## src/rtl/riscv_pkg.sv

```systemverilog
// Shared RV32 core definitions: funct3 codes,
// memory-stage FSM encoding and store-lane helpers.
package riscv_pkg;

  localparam logic [2:0] F3_B  = 3'b000;
  localparam logic [2:0] F3_H  = 3'b001;
  localparam logic [2:0] F3_W  = 3'b010;
  localparam logic [2:0] F3_BU = 3'b100;
  localparam logic [2:0] F3_HU = 3'b101;

  typedef enum logic [1:0] {
    ST_IDLE = 2'd0,
    ST_REQ  = 2'd1,
    ST_WAIT = 2'd2,
    ST_DONE = 2'd3
  } mstate_e;

  typedef struct packed {
    logic [2:0] f3;
    logic [1:0] off;
  } mreq_t;

  // Encodings that are undefined, or unsigned variants used by a store.
  function automatic logic f3_bad(
    input logic [2:0] f3,
    input logic       we
  );
    logic ld_only;
    logic known;
    ld_only = (f3 == F3_BU) || (f3 == F3_HU);
    known   = (f3 == F3_B) || (f3 == F3_H) ||
              (f3 == F3_W) || ld_only;
    return !known || (ld_only && we);
  endfunction

  function automatic logic misal(
    input logic [2:0] f3,
    input logic [1:0] off
  );
    logic h;
    logic w;
    h = (f3 == F3_H) || (f3 == F3_HU);
    w = (f3 == F3_W);
    return (h && off[0]) || (w && (off != 2'b00));
  endfunction

  // Size lives in funct3[1:0]: 00 byte, 01 half, 10 word.
  function automatic logic [3:0] be_of(
    input logic [2:0] f3,
    input logic [1:0] off
  );
    logic [3:0] be;
    be = 4'b1111;
    unique case (1'b1)
      f3[1:0] == 2'b00: be = 4'b0001 << off;
      f3[1:0] == 2'b01: be = off[1] ? 4'b1100 : 4'b0011;
      default:          be = 4'b1111;
    endcase
    return be;
  endfunction

  function automatic logic [31:0] wd_of(
    input logic [2:0]  f3,
    input logic [31:0] b
  );
    logic [31:0] wd;
    wd = b;
    unique case (1'b1)
      f3[1:0] == 2'b00: wd = {4{b[7:0]}};
      f3[1:0] == 2'b01: wd = {2{b[15:0]}};
      default:          wd = b;
    endcase
    return wd;
  endfunction

endpackage

```

## src/rtl/load_formatter.sv

```systemverilog
// Load data aligner: picks the byte/halfword at the
// access offset and sign- or zero-extends it.
module load_formatter
  import riscv_pkg::*;
(
  input  logic [31:0] drdata,
  input  logic [1:0]  offset,
  input  logic [2:0]  funct3,
  output logic [31:0] fmt
);

  logic [7:0]  b;
  logic [15:0] h;

  assign h = offset[1] ? drdata[31:16] : drdata[15:0];

  // Byte lane select
  always_comb begin
    b = drdata[7:0];
    unique case (offset)
      2'd0: b = drdata[7:0];
      2'd1: b = drdata[15:8];
      2'd2: b = drdata[23:16];
      2'd3: b = drdata[31:24];
    endcase
  end

  // Extension by access type; words pass through
  always_comb begin
    fmt = drdata;
    unique case (1'b1)
      funct3 == F3_B:  fmt = {{24{b[7]}}, b};
      funct3 == F3_BU: fmt = {24'h0, b};
      funct3 == F3_H:  fmt = {{16{h[15]}}, h};
      funct3 == F3_HU: fmt = {16'h0, h};
      default:         fmt = drdata;
    endcase
  end

endmodule

```

## src/rtl/mem_access_stage.sv

```systemverilog
// RV32 memory stage: load/store to handshaked data bus,
// with stall, load formatting and fault/timeout pulses.
module mem_access_stage
  import riscv_pkg::*;
#(
  parameter int unsigned TMO_CYCLES = 255,
  parameter int unsigned TMO_W      = 8
) (
  input  logic        clk,
  input  logic        rst_n,
  input  logic        mwmem,
  input  logic        mm2reg,
  input  logic [2:0]  mfunct3,
  input  logic [31:0] malu,
  input  logic [31:0] mb,
  output logic [31:0] mmo,
  output logic        mstall,
  output logic        mfault,
  output logic        dreq,
  output logic        dwe,
  output logic [31:0] daddr,
  output logic [3:0]  dbe,
  output logic [31:0] dwdata,
  input  logic        dgnt,
  input  logic        drvalid,
  input  logic [31:0] drdata
);

  localparam bit             TEN  = (TMO_CYCLES != 0);
  localparam logic [TMO_W:0] TLIM = TMO_CYCLES[TMO_W:0];
  localparam logic [TMO_W:0] ONE  = {{TMO_W{1'b0}}, 1'b1};

  mstate_e          st;
  mreq_t            rq;
  logic [TMO_W-1:0] tcnt;
  logic [TMO_W:0]   tnext;
  logic             acc;
  logic             bad;
  logic             ok;
  logic             tmo;
  logic             ld_done;
  logic [31:0]      fmt;

  assign acc = mwmem ^ mm2reg;
  assign bad = (mwmem & mm2reg) |
               (acc & (f3_bad(mfunct3, mwmem) |
                       misal(mfunct3, malu[1:0])));
  assign ok  = acc & ~bad;

  assign mstall = ((st == ST_IDLE) & ok) |
                  (st == ST_REQ) | (st == ST_WAIT);

  // tnext is the count after this cycle; >= keeps the
  // abort sticky across the REQ->WAIT hand-off.
  assign tnext = {1'b0, tcnt} + ONE;
  assign tmo   = TEN && (tnext >= TLIM);

  assign ld_done = ~dwe & drvalid &
                   (((st == ST_REQ) & dgnt) | (st == ST_WAIT));

  load_formatter u_fmt (
    .drdata (drdata),
    .offset (rq.off),
    .funct3 (rq.f3),
    .fmt    (fmt)
  );

  // Access FSM with registered bus outputs and fault pulse
  always_ff @(posedge clk or negedge rst_n) begin
    if (!rst_n) begin
      st     <= ST_IDLE;
      rq     <= '0;
      tcnt   <= '0;
      dreq   <= 1'b0;
      dwe    <= 1'b0;
      daddr  <= '0;
      dbe    <= '0;
      dwdata <= '0;
      mmo    <= '0;
      mfault <= 1'b0;
    end else begin
      mfault <= 1'b0;
      unique case (st)
        ST_IDLE: begin
          if (ok) begin
            rq.f3  <= mfunct3;
            rq.off <= malu[1:0];
            dreq   <= 1'b1;
            dwe    <= mwmem;
            daddr  <= {malu[31:2], 2'b00};
            dbe    <= be_of(mfunct3, malu[1:0]);
            dwdata <= wd_of(mfunct3, mb);
            tcnt   <= '0;
            st     <= ST_REQ;
          end else if (bad) begin
            mfault <= 1'b1;
          end
        end
        ST_REQ: begin
          tcnt <= tnext[TMO_W-1:0];
          if (dgnt) begin
            dreq <= 1'b0;
            if (ld_done) mmo <= fmt;
            st <= (dwe || drvalid) ? ST_DONE : ST_WAIT;
          end else if (tmo) begin
            dreq   <= 1'b0;
            mfault <= 1'b1;
            st     <= ST_IDLE;
          end
        end
        ST_WAIT: begin
          tcnt <= tnext[TMO_W-1:0];
          if (ld_done) begin
            mmo <= fmt;
            st  <= ST_DONE;
          end else if (tmo) begin
            mfault <= 1'b1;
            st     <= ST_IDLE;
          end
        end
        ST_DONE: begin
          st <= ST_IDLE;
        end
      endcase
    end
  end

endmodule
```

## config.mk

```make
export PLATFORM = asap7
export DESIGN_NAME = mem_access_stage
export DESIGN_NICKNAME = d
export VERILOG_FILES = /design/src/rtl/riscv_pkg.sv /design/src/rtl/load_formatter.sv /design/src/rtl/mem_access_stage.sv
export SDC_FILE = /design/constraint.sdc
export NUM_CORES = 1
export LEC_CHECK = 0
export ABC_CLOCK_PERIOD_IN_PS = 266
export BUFFER_PORTS_ARGS = -buffer_cell BUFx2_ASAP7_75t_R
export CAP_MARGIN = 40
export CELL_PAD_IN_SITES_DETAIL_PLACEMENT = 1
export CELL_PAD_IN_SITES_GLOBAL_PLACEMENT = 1
export CORE_UTILIZATION = 41
export CORNER = BC
export CTS_CLUSTER_DIAMETER = 20
export DETAILED_ROUTE_END_ITERATION = 10
export PLACE_DENSITY_LB_ADDON = 0.1
export SYNTH_ARGS = -nofsm -noshare
export SYNTH_HDL_FRONTEND = slang
export SYNTH_SLANG_ARGS = --single-unit
```

## constraint.sdc

```tcl
# times in ps, capacitances in fF
create_clock -name clk -period 266 [get_ports clk]
set_clock_uncertainty 10 [all_clocks]
set_input_delay 13.3 -clock clk [delete_from_list [all_inputs] [get_ports clk]]
set_output_delay 13.3 -clock clk [all_outputs]
set_load 2 [all_outputs]
```

======== After elaboration in Yosys (flattened, before gate mapping) ========
Cells that the tools add are included.
cells by class
  order comparisons ....................... 1
  add/subtract/negate cells ............... 1
  multiplexer cells ....................... 27
  bitwise operators ....................... 15
  equal/unequal tests ..................... 17
  shift-type cells ........................ 1
  reductions and logical operators ........ 26
operators by type and width
  kind                 number
  $pmux 32 s2          2
  $pmux 32 s4          1
  $mux 32              2
  $pmux 8 s4           1
  $mux 16              1
  $pmux 8 s2           1
  $eq 3x3->1 const B   4
  $add 8x1->9 const B  1
  $ge 9x8->1 const B   1
  $mux 1               9
  $eq 2x2->1 const B   4
  $logic_or 1x1->1     8
  $mux 2               4
  $mux 8               1
  $pmux 2 s4           1
  $pmux 4 s2           1
  $reduce_bool 2->1    4
  $and 1x1->1          7
  $eq 2x1->1 const B   3
  $eq 3x1->1 const B   2
  $logic_not 2->1      3
  $logic_not 3->1      2
  $reduce_and 2->1     3
  $or 1x1->1           5
  13 further kinds     17
word-level totals
  logic and storage cells ................. 99
  input bits .............................. 105
  output and inout bits ................... 104
  register bits ........................... 116

======== Depth between registers and ports, before layout ========
Gate-level depths: netlist (run 1).
  depth after elaboration ................. 14
  depth in mapped cells ................... 8
  gate-level depth less buffers ........... 5

======== Modules after synthesis ========
A second synthesis (run 1) with hierarchy kept.
second synthesis, totals
  cell total of the unflattened synthesis .. 690
  area, all modules ....................... 95.382 um^2
by module, submodules not included
  module            times used  sequential area each (um^2)  cells each  area an instance (um^2)
  mem_access_stage  1           43.973                       600         84.812
  load_formatter    1           0.000                        90          10.570

======== Worst setup path after synthesis (run 1) ========
No wires, ideal clock.
  kind .................................... register -> register
  from .................................... register st[0]
  to ...................................... register dwdata[12]
  path buffers ............................ 4
  cell stages (with the launch flop) ...... 8
  data required time ...................... 241.3 ps
  setup slack ............................. 58.9 ps
  period minus slack after synthesis ...... 207.1 ps
  data arrival time ....................... 182.4 ps
  setup time .............................. 14.7 ps
  cells stage by stage .................... DFFASRHQNx1 -> BUFx3 -> OA211x2 -> BUFx3 -> NAND2x1 -> BUFx3 -> BUFx4f -> OA21x2
on the way
  cells in the longest elaborated chain, start to end .. 2
RTL lines
  what                        RTL line                 source
  from (decl)                 mem_access_stage.sv:33   mstate_e st;
  from (signal assigned)      mem_access_stage.sv:104  st <= (dwe || drvalid) ? ST_DONE : ST_WAIT;
  $logic_not 2->1             mem_access_stage.sv:83   unique case (st)
  $reduce_and 2->1 (no line)  --
  to (signal assigned)        mem_access_stage.sv:92   dwdata <= wd_of(mfunct3, mb);
  to (decl)                   mem_access_stage.sv:23   output logic [31:0] dwdata,
Every way passes these cells.
A chain may end at the register's enable or synchronous reset.

======== Final worst setup path (run 1) ========
  from .................................... register st[1]
  to ...................................... output mstall
on the way
  cells in the longest elaborated chain, start to end .. 4
  elaborated cells between the ends (all ways) .. 6
  classes of those cells .................. eq/ne: 2; bitwise: 3; reduce/logical: 1
RTL lines
  what             RTL line                source
  $logic_not 2->1  mem_access_stage.sv:50  assign mstall = ((st == ST_IDLE) & ok) |
  $and 1x1->1      mem_access_stage.sv:50
  $or 1x1->1       mem_access_stage.sv:50
  $or 1x1->1 (*)   mem_access_stage.sv:51  (st == ST_REQ) | (st == ST_WAIT);
  to (decl)        mem_access_stage.sv:17  output logic mstall,
Mark *: on every way between the ends. The rest lies on a longest branch, timed or not.

==> flow_summary.yaml, run 1 <==
run_status:
  outcome: "finished clean"
timing:
  whs_ps: 1.837
  period_share_pct: 95.46
  tightest_slew_ps: 117.2
  maxSlewHeadroom_pct: 63.39
  fin_tns_setup_ps: 0
  finalSetupViolCount: 0
  fmax_ghz: 3.938
  rsz0062_at_grt: "no"
  hold_violations: 0
  finalMaxSlewViolations: 0
  finalCriticalPeriod_ps: 253.9
logic_synthesis:
  yosysWarnings: 1
  async_reset_ff_share_pct: 100.0
  synth_area_sq_um: 91.84
  synthFlopType: "DFFASRHQNx1"
  yosysTopAreaCell: "DFFASRHQNx1"
  ys_ff_latch: 116
  ys_seq_area_share_pct: 47.88
  netlist_instances: 684
  synth_common_cells: "121 x INVx1, 116 x DFFASRHQNx1, 78 x AO21x1"
  yosys.cell_count.top_type: "INVx1"
  synth.avg_cell_area_sq_um: 0.1343
  yosysUniqueCellTypes: 33
  synth.area.top_cells: "DFFASRHQNx1 48%, AO21x1 7.4%, AND3x1 6.8%, INVx1 5.8%, OA21x2 4.3%"
  yosys.area.top_type_share_pct: 47.88
floorplanning:
  fp.dieW_um: 16.97
  io_pins: 209
  row_count: 55
  dieArea_sq_um: 287.8
  initial_core_util_pct: 41.50
  coreArea_sq_um: 221.3
  die_h_um: 16.97
pwr:
  peakVddDrop_mv: 8.010
  p_leak_nw: 78.52
  power.total_mw: 4.218
  powerDensity_mw_per_mm2: 28840
  power.internal_mw: 2.604
  seq_power_share_pct: 30.4
  switching_share_pct: 38.25
  power_frac_comb_pct: 51.6
  clock_power_share_pct: 18.0
  p_sw_mw: 1.613
critical_path:
  crit_family: "compound AO/OA/AOI/OAI gates"
  slowest_delay_ps: 44
  regToRegSetupSlack_ps: 31
  crit_arrival_ps: 231
  r2r_cells: 6
  crit_type: "reg2out"
  crit_buf_inv: 2
  crit_path_top_delay_cell: "DFFASRHQNx1"
  cp-end-kind: "output pin"
  r2r-end: "mmo[6]$_DFFE_PN0P_"
  path_cells: "OA211x2 > BUFx6f > AO21x1 > BUFx2"
  reg2reg_from: "rq[2]$_DFFE_PN0P_"
  cp-start-kind: "register"
  required_ps: 243
  path_max_fanout: 53
drt:
  wl_m3_um: 2072
  drc: 0
  via_count: 9908
  ant_nets: 0
  wl_um: 3707
  routed_via_density: 6.597
  routedWlPerCell_um: 2.468
  dr.pass1.iters: 4
  routed.top_layer: "M6"
  dr_wl_m4_um: 367
  drt_iter0_drc: 260
  m2_length_um: 1107
grt:
  grt.total_usage_pct: 12.49
  grt_max_degree: 55
  grt_pass1_wl_um: 4505
  grt_pass1_vias: 8647
  grt_overflow: 0
hold_path:
  worstHoldPathType: "in2reg"
  hold_path_startpoint: "drvalid"
  hold_end: "mmo[7]$_DFFE_PN0P_"
  hold_path_depth: 5
cts:
  clock_latency_ps: 63
  numClockSinks: 116
  tritoncts: "built"
  path_clk_slew_ps: 11
  ctsHtreeMaxLevel: 4
  cts_buffers: 17
  root_buffer: "BUFx4"
  clock_path_buffers: 2
place:
  placed_area_sq_um: 113.1
  portBuffers: 206
  gp_congestion: 0.5581
  hpwl_um: 1805
final_layout:
  syn_to_final_growth_pct: 59.26
  finalInstanceArea_sq_um: 146.3
  n_antenna_cell: 0
  nFillCells: 1928
  seq_area_sq_um: 43.97
  multiInputGateArea_sq_um: 38.40
  nNetsFinal: 1484
  drive_gt1_share_pct: 54.24
run:
  maxCapViolCount: 0
cell usage in the layout (no fill, tap or decap), types with 3 or more instances in the layout:
cell type	count
INVx3	3
AO21x1	78
BUFx2	589
OR2x2	3
BUFx6f	6
TIEHIx1	116
NAND2x1	40
DFFASRHQNx1	116
AOI22x1	10
AOI21x1	26
AO22x1	3
OR3x1	31
NOR2x1	5
INVx4	3
INVx5	6
OR4x1	3
BUFx3	14
AO221x1	5
OA211x2	23
OAI21x1	4
AND3x1	71
AND2x2	42
OA21x2	39
BUFx10	16
INVx1	121
routing by layer:
layer | vias up | track usage [%]
M3 | 775 | 27.65
M1 | 3524 | -
M5 | 2 | 3.305
M6 | 0 | 0
M2 | 5436 | 24.98
M4 | 171 | 4.771
M7 | - | 0
registers in the layout, summed over array words and instances (netlist names):
signal	cells
st	2
dreq	1
mfault	1
rq	5
mmo	32
dbe	4
dwe	1
dwdata	32
daddr	30
tcnt	8
tightest hold or removal path: cells and delay by family:
family	cells	cell delay, ps
buffers and inverters	2	25
AND/OR/NAND/NOR	1	16
AO/OA/AOI/OAI	2	31
worst max-delay path by stage:
stage	start	to	slack (ps)	depth (start not counted)
3_3_place_gp	st[0]$_DFFE_PN0P_	mstall	40	4
2_1_floorplan	st[0]$_DFFE_PN0P_	dwdata[12]$_DFFE_PN0P_	59	7
3_5_place_dp	st[0]$_DFFE_PN0P_	mstall	38	4
6_report	st[1]$_DFFE_PN0P_	mstall	12	4
4_1_cts	st[1]$_DFFE_PN0P_	mstall	10	4
5_1_grt	st[1]$_DFFE_PN0P_	mstall	5	4
stage by stage:
| stage | std cells | util [%] | worst slack (ps) |
|---|---|---|---|
| floorplan | 800 | - | 58.90 |
| global placement | 1086 | 51.09 | 39.84 |
| detailed placement | 1086 | 51.09 | 37.50 |
| CTS | 1344 | 60.87 | 10.01 |
| global route | 1502 | 66.09 | 4.898 |
| finish | 1502 | 66.09 | 12.06 |
layout make-up:
cell class              instances  area share, %
repair buffers                609          30.79
flip-flops and latches        116          30.06
multi-input cells             395          26.26
inverters                     122          3.658
tie cells                     118          3.529
clock buffers                  19          2.542
well taps                     110          2.193
clock inverters                13         0.9669
cells by family after synthesis:
group                     synth area share (%)
and+or+nand+nor                          19.11
xor gates and xnor gates                0.3493
buffers and inverters                    10.27
AOI/OAI and AO/OA                        22.29
other                                  0.09525
DFF                                      47.88
what timing repair did:
item	4_1_cts	5_1_grt
hold buffers	225	158
gates resized for setup	2	2
endpoints found under the setup margin	1	1
setup buffers	1	0
endpoints found under the hold margin	137	59
power by group through the flow:
stage                     registers [mW]  clock network (mW)  logic (mW)
after floorplan                     1.24                   0        1.28
after global placement              1.28                   0        1.71
after detailed placement            1.28                   0        1.72
after CTS                           1.26               0.752        1.96
after global routing                1.29               0.781        2.25
final                               1.28               0.761        2.18
Power figures use the tool's default switching activity.
==> run 2: changes to the inputs <==
--- a/config.mk
+++ b/config.mk
@@ -5,12 +5,12 @@
 export SDC_FILE = /design/constraint.sdc
 export NUM_CORES = 1
 export LEC_CHECK = 0
-export ABC_CLOCK_PERIOD_IN_PS = 266
+export ABC_CLOCK_PERIOD_IN_PS = 320
 export BUFFER_PORTS_ARGS = -buffer_cell BUFx2_ASAP7_75t_R
 export CAP_MARGIN = 40
 export CELL_PAD_IN_SITES_DETAIL_PLACEMENT = 1
 export CELL_PAD_IN_SITES_GLOBAL_PLACEMENT = 1
-export CORE_UTILIZATION = 41
+export CORE_UTILIZATION = 45
 export CORNER = BC
 export CTS_CLUSTER_DIAMETER = 20
 export DETAILED_ROUTE_END_ITERATION = 10
==> constraint.sdc (replaced) <==
# times in ps, capacitances in fF
create_clock -name clk -period 320 [get_ports clk]
set_clock_uncertainty 10 [all_clocks]
set_input_delay 16 -clock clk [delete_from_list [all_inputs] [get_ports clk]]
set_output_delay 16 -clock clk [all_outputs]
set_load 2 [all_outputs]
==> run 2 against run 1 <==
  * The run now ends with negative hold slack unresolved
  * Clock power decreased by 13%
  * Register-to-register slack better by 14 ps
  * Hold slack worse by 2.5 ps
  * Flip-flop and latch count unchanged
  * Via count is 1.4% higher
  * Critical endpoint unchanged
  * Largest power group unchanged
==> flow_summary.yaml, run 2 (synthesis results as in run 1) <==
critical_path:
  crit_type: "reg2out"
  path_max_fanout: 54
  cp-start-kind: "register"
  crit_arrival_ps: 271
  required_ps: 294
  cp-end-kind: "output pin"
  r2r_cells: 7
cts:
  tritoncts: "built"
  ctsHtreeMaxLevel: 4
  post_cts.repair.setup_buffers: 0
  path_clk_slew_ps: 12
  numClockSinks: 116
  root_buffer: "BUFx4"
  clock_latency_ps: 62
  cts_buffers: 17
  clock_path_buffers: 2
hold_path:
  worstHoldPathType: "in2async"
timing:
  hold_violations: 1
  rsz0062_at_grt: "no"
  fin_tns_setup_ps: 0
  tightest_slew_ps: 135.2
  maxSlewHeadroom_pct: 57.74
  fmax_ghz: 3.370
  finalCriticalPeriod_ps: 296.8
  whs_ps: -0.7097
  finalSetupViolCount: 0
  period_share_pct: 92.74
  finalMaxSlewViolations: 0
drt:
  dr.pass1.iters: 4
  routed_via_density: 6.974
  wl_um: 3962
  routedWlPerCell_um: 2.751
  via_count: 10042
  ant_nets: 0
  drt_iter0_drc: 276
  drc: 0
final_layout:
  final_cell_mix: "546 x BUFx2, 121 x INVx1, 116 x DFFASRHQNx1, 116 x TIEHIx1, 78 x AO21x1"
  seq_area_sq_um: 43.97
  multiInputGateArea_sq_um: 38.40
  n_antenna_cell: 0
  nNetsFinal: 1429
  syn_to_final_growth_pct: 54.37
  instances_no_fill: 1440
  nFillCells: 1789
  drive_gt1_share_pct: 52.32
  final_common_cell: "BUFx2"
  reg.largest.list: "dwdata (32), mmo (32), daddr (30)"
floorplanning:
  initial_core_util_pct: 45.88
  coreArea_sq_um: 200.2
  fp.dieW_um: 16.29
  die_h_um: 16.29
  io_pins: 209
  dieArea_sq_um: 265.2
  row_count: 52
place:
  gp_congestion: 0.5859
  portBuffers: 206
  dpl.cell_count: 1072
  hpwl_um: 1792
run_status:
  violations: "negative hold slack"
  outcome: "finished with violations"
grt:
  grt_pass1_vias: 8935
  grt_overflow: 0
  grt_max_degree: 56
  grt.total_usage_pct: 14.31
  grt_pass1_wl_um: 4764
pwr:
  powerDensity_mw_per_mm2: 24540
  p_leak_nw: 75.28
  peakVddDrop_mv: 6.539
run:
  maxCapViolCount: 0
==> run 2: layer usage <==
layer | wire, um | vias up | global-route usage [%]
M3 | 2199 | 951 | 32.78
M5 | 243 | 0 | 4.712
M1 | - | 3413 | -
M7 | 0 | - | 0
M6 | 0 | 0 | 0
M2 | 1118 | 5479 | 27.46
M4 | 402 | 199 | 4.196
==> run 2: cell type report <==
| type | instances | area share [%] |
|---|---|---|
| clock buffer | 25 | 3.270 |
| clock inverter | 6 | 0.3497 |
| inverter | 122 | 3.774 |
| multi-input combinational | 395 | 27.09 |
| sequential | 116 | 31.02 |
| tap | 104 | 2.139 |
| tie | 118 | 3.640 |
| timing repair buffer | 554 | 28.72 |
==> run 2: final timing paths <==
check | from | to | slack (ps)
setup / recovery | st[1]$_DFFE_PN0P_ | mstall | 23
hold / removal | rst_n | daddr[31]$_DFFE_PN0P_ | -0.7
setup reg to reg | st[1]$_DFFE_PN0P_ | dwdata[27]$_DFFE_PN0P_ | 45
hold reg to reg | dreq$_DFFE_PN0P_ | dreq$_DFFE_PN0P_ | 32
max in group asynchronous | rst_n | mmo[4]$_DFFE_PN0P_ | 254
min in group clk | mb[1] | dwdata[9]$_DFFE_PN0P_ | 1
==> run 2: through the flow <==
stage	hold WS [ps]	total power [mW]	instance area, sq um	worst slack [ps]	util (%)
final	-0.7097	3.480	141.8	23.23	70.83
after global routing	-1.382	3.553	141.8	20.72	70.83
after CTS	-28.39	3.271	133.5	43.65	66.72
after detailed placement	24.75	2.483	112.1	50.15	56.00
after global placement	24.30	2.460	112.1	56.42	56.00
after floorplan	-10.90	2.094	96.91	112.9	-
==> run 2: critical path: stages (launching register included) <==
cell and delay, ps:
DFFASRHQNx1 64, OA211x2 45, BUFx6f 22, AO21x1 33, BUFx2 19
==> run 2: report_power, final <==
group | total, mW | switching [mW] | internal (mW)
Combinational | 1.73 | 0.886 | 0.840
Sequential | 1.09 | 0.188 | 0.903
Clock | 0.663 | 0.255 | 0.407
==> run 2: repair_timing <==
item,4_1_cts,5_1_grt
hold endpoints to repair,135,48
hold buffers,224,113
setup endpoints to repair,0,0
resized for setup,0,0
==> run 3: changes to the inputs <==
--- a/config.mk
+++ b/config.mk
@@ -9,8 +9,8 @@
 export BUFFER_PORTS_ARGS = -buffer_cell BUFx2_ASAP7_75t_R
 export CAP_MARGIN = 40
 export CELL_PAD_IN_SITES_DETAIL_PLACEMENT = 1
-export CELL_PAD_IN_SITES_GLOBAL_PLACEMENT = 1
-export CORE_UTILIZATION = 45
+export CELL_PAD_IN_SITES_GLOBAL_PLACEMENT = 2
+export CORE_UTILIZATION = 36
 export CORNER = BC
 export CTS_CLUSTER_DIAMETER = 20
 export DETAILED_ROUTE_END_ITERATION = 10
==> run 3 against run 2 <==
  * The run still ends with negative hold slack unresolved
  * Count of clock-buffer cells in the layout shrank 4
  * Largest cell class unchanged
  * Combinational power shrank 3%
  * Critical endpoint unchanged
  * First-iteration DRC count shrank 46%
  * Highest routed layer unchanged
==> flow_summary.yaml, run 3 (synthesis results as in run 1) <==
critical_path:
  required_ps: 294
  regToRegSetupSlack_ps: 52
  crit_type: "reg2out"
  reg2reg_from: "rq[1]$_DFFE_PN0P_"
  path_cells: "OA211x2 > BUFx3 > AO21x1 > BUFx2"
  crit_family: "compound AO/OA/AOI/OAI gates"
  cp-start-kind: "register"
  r2r-end: "mmo[8]$_DFFE_PN0P_"
  crit_path_top_delay_cell: "DFFASRHQNx1"
  path_max_fanout: 32
  crit_arrival_ps: 279
  slowest_delay_ps: 66
  cp-end-kind: "output pin"
  r2r_cells: 6
  crit_buf_inv: 2
timing:
  maxSlewHeadroom_pct: 64.61
  rsz0062_at_grt: "no"
  fmax_ghz: 3.282
  whs_ps: -0.1194
  fin_tns_setup_ps: 0
  tightest_slew_ps: 113.2
  finalCriticalPeriod_ps: 304.7
  finalSetupViolCount: 0
  period_share_pct: 95.22
  finalMaxSlewViolations: 0
  hold_violations: 1
final_layout:
  instances_no_fill: 1486
  reg.largest.list: "dwdata (32), mmo (32), daddr (30)"
  nNetsFinal: 1462
  n_antenna_cell: 0
  nFillCells: 2055
  finalInstanceArea_sq_um: 145.3
  final_cell_mix: "573 x BUFx2, 121 x INVx1, 116 x DFFASRHQNx1, 116 x TIEHIx1, 78 x AO21x1"
  drive_gt1_share_pct: 53.50
  syn_to_final_growth_pct: 58.22
  final_common_cell: "BUFx2"
floorplanning:
  coreArea_sq_um: 249.5
  initial_core_util_pct: 36.81
  row_count: 58
  dieArea_sq_um: 323.0
  die_h_um: 17.97
  fp.dieW_um: 17.97
  io_pins: 209
drt:
  drt_iter0_drc: 150
  routedWlPerCell_um: 1.947
  dr.pass1.iters: 4
  via_count: 9041
  ant_nets: 0
  routed_via_density: 6.084
  wl_um: 2893
  drc: 0
place:
  portBuffers: 206
  placed_area_sq_um: 112.7
  dpl.cell_count: 1086
  hpwl_um: 1787
  gp_congestion: 0.5338
grt:
  grt.total_usage_pct: 10.01
  grt_pass1_wl_um: 4136
  grt_overflow: 0
  grt_pass1_vias: 8093
  grt_max_degree: 56
hold_path:
  hold_path_depth: 6
  worstHoldPathType: "in2reg"
  hold_end: "mfault$_DFF_PN0_"
  hold_path_startpoint: "dgnt"
pwr:
  p_leak_nw: 77.46
  powerDensity_mw_per_mm2: 23510
  power.total_mw: 3.417
  peakVddDrop_mv: 7.036
cts:
  numClockSinks: 116
  ctsHtreeMaxLevel: 4
  tritoncts: "built"
  clock_latency_ps: 63
  cts_buffers: 17
  path_clk_slew_ps: 11
  root_buffer: "BUFx4"
  cts_resized: 0
  clock_path_buffers: 2
  post_cts.repair.setup_buffers: 0
run:
  maxCapViolCount: 0
run_status:
  outcome: "finished with violations"
  violations: "negative hold slack"
run 3: changes by cell type in the layout (fill, tap and decap cells not counted):
| cell | previous run | this run |
|---|---|---|
| INVx5 | 1 | 4 |
| CKINVDCx5p33 | 0 | 2 |
| OA211x2 | 23 | 24 |
| BUFx6f | 3 | 5 |
| BUFx8 | 2 | 1 |
| INVx4 | 2 | 4 |
| BUFx2 | 546 | 573 |
| INVx3 | 3 | 1 |
run 3: per-stage QoR:
step                utilization [%]  hold WS [ps]  worst slack, ps
floorplan                         -        -10.90            112.9
global placement              45.18         24.98            60.43
detailed placement            45.18         24.94            58.78
CTS                           54.05        -30.46            7.155
global route                  58.25       -0.2239            7.773
finish                        58.25       -0.1194            15.28
run 3: area by class of cell:
type | instances | area, sq um | area share [%]
inverters | 122 | 5.351 | 3.683
tie cells | 118 | 5.161 | 3.552
multi-input cells | 396 | 38.52 | 26.51
clock inverters | 11 | 1.473 | 1.013
repair buffers | 586 | 43.20 | 29.73
flip-flops and latches | 116 | 43.97 | 30.26
clock buffers | 21 | 4.243 | 2.920
well taps | 116 | 3.383 | 2.328
run 3: worst max path at each step:
stage          slack (ps)         startpoint  depth (start not counted)                      to
2_1_floorplan         113  st[0]$_DFFE_PN0P_                          7  dwdata[12]$_DFFE_PN0P_
3_3_place_gp           60  st[1]$_DFFE_PN0P_                          4     tcnt[2]$_DFFE_PN0P_
3_5_place_dp           59  st[1]$_DFFE_PN0P_                          4     tcnt[2]$_DFFE_PN0P_
4_1_cts                 7  st[1]$_DFFE_PN0P_                          4                  mstall
5_1_grt                 8  st[1]$_DFFE_PN0P_                          4                  mstall
6_report               15  st[1]$_DFFE_PN0P_                          4                  mstall
run 3: timing repair:
| action | CTS | global route |
|---|---|---|
| hold buffers | 225 | 142 |
| setup endpoints to repair | 0 | 1 |
| hold endpoints to repair | 136 | 52 |
run 3: power by group:
part           switching, mW  internal [mW]
Clock                  0.272          0.395
Combinational          0.807          0.873
Sequential             0.167          0.903
Total                   1.25           2.17
run 3: metal layers:
metal	vias to the layer above	GRT usage, %	wire length, um
M3	489	20.29	1506
M5	0	3.172	106
M6	0	0	0
M2	4944	21.75	1044
M4	125	3.845	235
M7	-	0	0
M1	3483	-	-
run 3: worst reg2reg max path, stage delays in order, from the launching register on:
cell and delay (ps):
DFFASRHQNx1 68, INVx1 49, AO21x1 22, AND5x1 31, AOI211x1 32, AOI22x1 24, BUFx2 17
